### src/rtl/add_pipe.sv
// Carry-segmented pipelined adder/subtractor, one SEG-bit slice per stage.
// Define ADD_PIPE_SAT_EN to saturate s on signed overflow.
module add_pipe #(
  parameter int WIDTH = 16,
  parameter int SEG   = 4
) (
  input  logic             clk,
  input  logic             rst,
  input  logic             ce,
  input  logic             in_valid,
  input  logic             sub,
  input  logic [WIDTH-1:0] a,
  input  logic [WIDTH-1:0] b,
  output logic             out_valid,
  output logic [WIDTH-1:0] s,
  output logic             cout,
  output logic             ovf
);

  localparam int NSEG = WIDTH / SEG;
  localparam logic [WIDTH-1:0] LO =
    (WIDTH'(1) << SEG) - WIDTH'(1);

  logic [WIDTH-1:0] a_i [NSEG];
  logic [WIDTH-1:0] b_i [NSEG];
  logic [WIDTH-1:0] s_i [NSEG];
  logic             c_i [NSEG];
  logic             v_i [NSEG];
  logic [WIDTH-1:0] s_n [NSEG];
  logic             c_n [NSEG];
  logic [WIDTH-1:0] a_p [NSEG];
  logic [WIDTH-1:0] b_p [NSEG];
  logic [WIDTH-1:0] s_q [NSEG];
  logic             c_q [NSEG];
  logic             v_q [NSEG];
  logic             ovf_q;
  logic             ovf_n;
  logic [WIDTH-1:0] s_ld;
  logic             a_msb;

  for (genvar k = 0; k < NSEG; k++) begin : g_stg
    localparam logic [WIDTH-1:0] M = LO << (k * SEG);
    logic [SEG:0] sum;

    if (k == 0) begin : g_head
      assign a_i[k] = a;
      assign b_i[k] = sub ? ~b : b;
      assign s_i[k] = '0;
      assign c_i[k] = sub;
      assign v_i[k] = in_valid;
    end else begin : g_body
      // operands travel with the op, so slice k meets them k stages late
      assign a_i[k] = a_p[k-1];
      assign b_i[k] = b_p[k-1];
      assign s_i[k] = s_q[k-1];
      assign c_i[k] = c_q[k-1];
      assign v_i[k] = v_q[k-1];
    end

    assign sum = {1'b0, a_i[k][k*SEG +: SEG]}
               + {1'b0, b_i[k][k*SEG +: SEG]}
               + {{SEG{1'b0}}, c_i[k]};
    assign s_n[k] = (s_i[k] & ~M)
                  | (WIDTH'(sum[SEG-1:0]) << (k * SEG));
    assign c_n[k] = sum[SEG];
  end

  assign a_msb = a_i[NSEG-1][WIDTH-1];
  assign ovf_n = (a_msb == b_i[NSEG-1][WIDTH-1])
              && (s_n[NSEG-1][WIDTH-1] != a_msb);

`ifdef ADD_PIPE_SAT_EN
  assign s_ld = !ovf_n ? s_n[NSEG-1]
              : a_msb  ? {1'b1, {(WIDTH-1){1'b0}}}
              :          {1'b0, {(WIDTH-1){1'b1}}};
`else
  assign s_ld = s_n[NSEG-1];
`endif

  // final stage doubles as the output register and only loads on valid
  always_ff @(posedge clk) begin
    if (rst) begin
      for (int k = 0; k < NSEG; k++) begin
        a_p[k] <= '0;
        b_p[k] <= '0;
        s_q[k] <= '0;
        c_q[k] <= 1'b0;
        v_q[k] <= 1'b0;
      end
      ovf_q <= 1'b0;
    end else if (ce) begin
      for (int k = 0; k < NSEG - 1; k++) begin
        a_p[k] <= a_i[k];
        b_p[k] <= b_i[k];
        s_q[k] <= s_n[k];
        c_q[k] <= c_n[k];
        v_q[k] <= v_i[k];
      end
      v_q[NSEG-1] <= v_i[NSEG-1];
      if (v_i[NSEG-1]) begin
        s_q[NSEG-1] <= s_ld;
        c_q[NSEG-1] <= c_n[NSEG-1];
        ovf_q       <= ovf_n;
      end
    end
  end

  assign out_valid = v_q[NSEG-1];
  assign s         = s_q[NSEG-1];
  assign cout      = c_q[NSEG-1];
  assign ovf       = ovf_q;

endmodule

### config.mk
export PLATFORM = asap7
export DESIGN_NAME = add_pipe
export DESIGN_NICKNAME = d
export VERILOG_FILES = /design/src/rtl/add_pipe.sv
export SDC_FILE = /design/constraint.sdc
export NUM_CORES = 1
export LEC_CHECK = 0
export BUFFER_PORTS_ARGS = -buffer_cell BUFx4_ASAP7_75t_R
export CAP_MARGIN = 15
export CORE_MARGIN = 1
export CORE_UTILIZATION = 50
export CORNER = TC
export DETAILED_ROUTE_END_ITERATION = 7
export GPL_TIMING_DRIVEN = 0
export HOLD_SLACK_MARGIN = 15.0
export PLACE_DENSITY = 0.72
export SYNTH_ARGS = -nofsm -noshare
export SYNTH_HDL_FRONTEND = slang
export SYNTH_SLANG_ARGS = --single-unit
### constraint.sdc
# times in ps, capacitances in fF
create_clock -name clk -period 360 [get_ports clk]
set_input_delay 54 -clock clk [delete_from_list [all_inputs] [get_ports clk]]
set_output_delay 54 -clock clk [all_outputs]
set_load 1 [all_outputs]
==> flow_summary.toml, run 1 <==
[run_status]
status = "complete, no violations"

[yosys]
ys_warn_count = 1
ys_seq_area_share_pct = 45.6
synthCells = 436
syn_avg_cell_area_um2 = 0.142
yosys-top-cells-area = "DFFHQNx1, OA211x2, NAND2x1"
synth.ff_latch_count = 97
yosys.area.top_type = "DFFHQNx1"
syn_area_um2 = 62.0
synth_cell_types = 29
synth_nets = 482
synth_top_area_share_pct = 45.6

[clocking]
cts_setup_buffers = 0
clock-sinks = 97
h-tree-depth = 3
holdBufCountCts = 0
clock_path_buffers = 2
insertion_delay_ps = 65
root_buffer = "BUFx4"
path_clk_slew_ps = 28
cts_buffers = 9
cts_resized = 0
cts_tree = "built"

[drt]
routed_via_density = 6.42
routedWlPerCell_um = 1.72
m4_length_um = 70
drc_errors = 0
drt_iter0_drc = 112
m3WireLength_um = 476
dr_total_vias = 3761
ant_nets = 0
wl_m2_um = 420
drt_wl_total_um = 1010
drtPass1Iterations = 3

[sta]
slew_violations = 0
finalSetupViolCount = 0
hold_violations = 0
rsz0062_at_grt = "no"
worst_pin_slew_ps = 67.0
post-route-min-period_ps = 298
min_period_over_period_pct = 82.9
holdWs_ps = 18.9
slew_headroom_pct = 79.1
max_freq_mhz = 3350
finClkSkew_ps = 4.26
setup_tns_ps = 0

[placed_design]
gp_congestion = 0.542
dpl_cell_area_um2 = 69.8
portBuffers = 54
place_inst = 570
place_hpwl_um = 764

[grt]
grt_max_degree = 16
grtUsageTotal_pct = 7.50
grt.overflow.total = 0
grt_pass1_vias = 3660
grt_pass1_wl_um = 1710

[setup_path]
cp-endpoint = "s_q[1][7]$_SDFFCE_PN0P_"
startpoint = "a_p[0][4]$_SDFFCE_PN0P_"
rr_worst_depth = 8
arrival_ps = 352
critPathCaptureType = "flip-flop"
critPathKind = "reg2reg"
critPathLaunchType = "flip-flop"
rr_endpoint = "s_q[1][7]$_SDFFCE_PN0P_"
reg2reg_slack_ps = 62
worstPathRequired_ps = 414
r2r-start = "a_p[0][4]$_SDFFCE_PN0P_"
critPathMaxFanout = 2

[die]
die-area_um2 = 172
pin_count = 56
start_util_pct = 51.8
die_h_um = 13.1
fp.dieW_um = 13.1
core-area_um2 = 120
row_count = 40

[flow_run]
cap_violations = 0

[finish]
drive_gt1_share_pct = 43.5
syn_to_final_growth_pct = 15.5
postLayoutCellArea_um2 = 71.6
final_net_count = 547
diodes = 0
layout_common_cells = "DFFHQNx1, NAND2x1, OA211x2"
final_cells = 586
layout_commonest_cell = "DFFHQNx1"

[power]
power_frac_seq_pct = 54.3
clockPowerShare_pct = 28.1
p_leak_nw = 59.8
swShare_pct = 26.0
total_power_w = 0.000656
peakVddDrop_v = 0.00443
powerDensity_nw_per_um2 = 9160
combPwrFrac_pct = 17.6
p_switching_w = 0.000171
p_int_w = 0.000485

[worst_hold_path]
min_path_type = "in2reg"
cell type report:
cell class,count,area (um2)
Clock inverter,3,0.248
Fill cell,663,48.0
Inverter,69,3.05
Clock buffer,13,1.52
Sequential cell,97,28.3
Timing Repair Buffer,54,5.51
Multi-Input combinational cell,239,28.1
Tap cell,80,2.33
Buffer,31,2.57
power by group through the flow:
stage	logic (W)	clock network (W)	registers [W]
after floorplan	0.0000919	0	0.000368
after global placement	0.000114	0	0.000369
after detailed placement	0.000116	0	0.000370
after CTS	0.000116	0.000187	0.000357
after global routing	0.000121	0.000197	0.000358
final	0.000115	0.000184	0.000356
state kept, by name (all words and copies together) (netlist names):
name	flops
ovf	1
a_p	24
b_p	24
c_q	4
v_q	4
s_q	40
cells by family (layout without fill, tap and decap cells):
| family | Yosys count | count (layout) | share of synthesized area [%] |
|---|---|---|---|
| adder cells (fa/ha/maj) | 16 | 16 | 4.45 |
| XOR/XNOR | 27 | 27 | 7.01 |
| buffers and inverters | 100 | 170 | 9.06 |
| flip-flops | 97 | 97 | 45.6 |
| AO/OA/AOI/OAI | 109 | 109 | 21.4 |
| AND/OR/NAND/NOR | 87 | 87 | 12.4 |
metal layers:
metal,global-route usage [%],up-vias,share of wire (%)
M7,0,-,0
M6,0,0,0
M5,3.26,0,4.1
M4,2.17,43,6.9
M3,14.2,163,47
M2,17.1,2005,42
M1,-,1550,-
synthesized netlist by cell type (all sizes together):
| master | count |
|---|---|
| OR3 | 4 |
| OA21 | 4 |
| NAND2 | 77 |
| XOR2 | 14 |
| XNOR2 | 13 |
| AND2 | 2 |
| OAI22 | 19 |
| AOI21 | 1 |
| OAI21 | 2 |
| INV | 69 |
| AO21 | 4 |
| AO221 | 3 |
| OR2 | 2 |
| FA | 9 |
| AND4 | 1 |
| MAJ | 7 |
| OA222 | 1 |
| OA211 | 74 |
| DFFHQN | 97 |
| NOR3 | 1 |
| AO32 | 1 |
| BUF | 31 |
critical path, cell delays in order (launching register included):
cell and delay [ps]:
DFFHQNx1 59, INVx1 20, FAx1 32, MAJx2 38
MAJx2 28, INVx1 12, FAx1 49, NAND2x1 21
OA211x2 28
through the flow:
step                      setup WS, ps  util (%)
after floorplan                   78.5         -
after global placement            43.0      58.4
after detailed placement          40.2      58.4
after CTS                         59.9      59.9
after global routing              50.6      59.9
final                             61.5      59.9
worst min path at each step:
stage,start,end,slack [ps],cells past startpoint
finish,rst,s_q[0][0]$_SDFFCE_PN0P_,19,3
floorplan,s_q[3][15]$_SDFFCE_PN0P_,s_q[3][15]$_SDFFCE_PN0P_,50,1
global placement,v_q[3]$_DFFE_PP_,v_q[3]$_DFFE_PP_,52,1
detailed placement,c_q[3]$_DFFE_PP_,c_q[3]$_DFFE_PP_,52,1
CTS,rst,s_q[0][0]$_SDFFCE_PN0P_,17,3
global route,rst,s_q[0][0]$_SDFFCE_PN0P_,16,3
(Power assumes the default switching activity.)
==> run 2: changes to the inputs <==
- PLACE_DENSITY: 0.72 -> 0.74
- clock period: 360 -> 240 ps (I/O delays scaled with it)
==> flow_summary.toml, run 2 (same netlist as run 1, synthesis figures left out) <==
[sta]
hold_violations = 0
holdWs_ps = 18.6
post-route-min-period_ps = 282
slew_violations = 0
rsz0062_at_grt = "yes"
slew_headroom_pct = 80.2
min_period_over_period_pct = 117
finClkSkew_ps = 4.84
max_freq_mhz = 3550
finalWorstSetupSlack_ps = -41.8
finalSetupViolCount = 7
worst_pin_slew_ps = 63.3

[finish]
largest_register_ffs = 40
regMostFlops = "s_q"
drive_gt1_share_pct = 47.3
final_net_count = 569
finish.utilization_pct = 62.0
final_cells = 608
layout_common_cells = "DFFHQNx1, NAND2x1, OA211x2"
layout_commonest_cell = "DFFHQNx1"
diodes = 0
reg_top3 = "s_q x40, a_p x24, b_p x24"
syn_to_final_growth_pct = 19.5

[drt]
drc_errors = 0
routedWlPerCell_um = 1.66
routed_via_density = 6.35
drtPass1Iterations = 4
dr_total_vias = 3863
drt_wl_total_um = 1010
ant_nets = 0
drt_iter0_drc = 104

[setup_path]
cpPeakStageDelay_ps = 57
critical_path.n_buffers_inverters = 2
slowest_stage = "DFFHQNx1"
critPathMaxFanout = 2
arrival_ps = 336
critPathLaunchType = "flip-flop"
critPathCaptureType = "flip-flop"
cp_cell_sequence = "INVx2 -> FAx1 -> MAJx2 -> MAJx2 -> INVx2 -> FAx1 -> NAND2x1 -> OA211x2"
rr_worst_depth = 8
worstPathRequired_ps = 295
reg2reg_slack_ps = -42
critPathKind = "reg2reg"
r2r-start = "b_p[0][24]$_SDFFCE_PN0P_"
cp_top_family = "adder cells"
rr_endpoint = "s_q[2][11]$_SDFFCE_PN0P_"

[grt]
grt_pass1_vias = 3829
grt.overflow.total = 0
grt_pass1_wl_um = 1740
grt_max_degree = 16
grtUsageTotal_pct = 7.59

[worst_hold_path]
min-delay-start = "a[3]"
min_delay_path_depth = 3
whs_endpoint = "c_q[0]$_SDFFCE_PN0P_"
min_path_type = "in2reg"

[placed_design]
portBuffers = 54
gp_congestion = 0.541
pre_cts_ws_ps = -57.4
place_hpwl_um = 761
place_inst = 570

[clocking]
cts_buffers = 9
root_buffer = "BUFx4"
clock-sinks = 97
h-tree-depth = 3
cts_tree = "built"
clock_path_buffers = 2
insertion_delay_ps = 65
path_clk_slew_ps = 28

[die]
core-area_um2 = 120
die_h_um = 13.1
row_count = 40
die-area_um2 = 172
pin_count = 56
start_util_pct = 51.8
fp.dieW_um = 13.1

[run_status]
status = "finished with violations"
violations = "setup timing"

[flow_run]
cap_violations = 0

[power]
total_power_w = 0.00105
powerDensity_nw_per_um2 = 14200
peakVddDrop_v = 0.00594
p_leak_nw = 63.5
-- run 2: changes by cell type in the layout (fill, tap and decap cells not counted), sizes merged --
cell | before | now
INV | 72 | 70
BUF | 98 | 122
-- run 2: timing repair --
| action | in CTS | in global routing |
|---|---|---|
| endpoints found under the hold margin | 16 | 0 |
| gates resized for setup | 3 | 1 |
| hold buffers | 16 | 0 |
| setup buffers | 4 | 2 |
| endpoints found under the setup margin | 7 | 8 |
| pin swaps | 7 | 8 |
-- run 2: area by class of cell --
class / instances / area (um2)
fill: 645 / 45.5
sequential: 97 / 28.3
multi-input combinational: 239 / 28.1
timing repair buffer: 76 / 7.20
inverter: 69 / 3.16
buffer: 31 / 2.76
tap: 80 / 2.33
clock buffer: 15 / 2.16
clock inverter: 1 / 0.102
-- run 2: stage by stage --
stage / setup TNS (ps) / instance area [um2]
after floorplan: -104 / 62.2
after global placement: -259 / 70.1
after detailed placement: -278 / 70.1
after CTS: -137 / 73.9
after global routing: -213 / 74.1
final: -140 / 74.1
-- run 2: how the worst max path moves through the flow --
stage	slack, ps	endpoint	depth (start not counted)	startpoint
3_5_place_dp	-57	s_q[2][11]$_SDFFCE_PN0P_	8	b_p[0][24]$_SDFFCE_PN0P_
3_3_place_gp	-57	s_q[2][11]$_SDFFCE_PN0P_	8	b_p[0][24]$_SDFFCE_PN0P_
2_1_floorplan	-40	s_q[1][7]$_SDFFCE_PN0P_	8	a_p[0][4]$_SDFFCE_PN0P_
5_1_grt	-56	s_q[2][11]$_SDFFCE_PN0P_	8	a_p[0][24]$_SDFFCE_PN0P_
6_report	-42	s_q[2][11]$_SDFFCE_PN0P_	8	b_p[0][24]$_SDFFCE_PN0P_
4_1_cts	-49	s_q[2][11]$_SDFFCE_PN0P_	8	b_p[0][24]$_SDFFCE_PN0P_
-- run 2: where the power goes --
part / switching [W] / internal [W] / total [W]
registers: 0.0000235 / 0.000511 / 0.000535
clock network: 0.000157 / 0.000175 / 0.000333
logic: 0.0000789 / 0.000102 / 0.000181
-- run 2: routing by layer --
layer,wire length (um),up-vias,global-route usage [%]
M1,-,1594,-
M2,430,2080,17.9
M3,472,154,14.2
M4,66,35,2.10
M5,38,0,3.08
M6,0,0,0
M7,0,-,0
-- run 2: worst register-to-register path, stage delays in order, from the launching register on --
cell	delay, ps
DFFHQNx1	57
INVx2	15
FAx1	28
MAJx2	39
MAJx2	29
INVx2	10
FAx1	48
NAND2x1	19
OA211x2	28
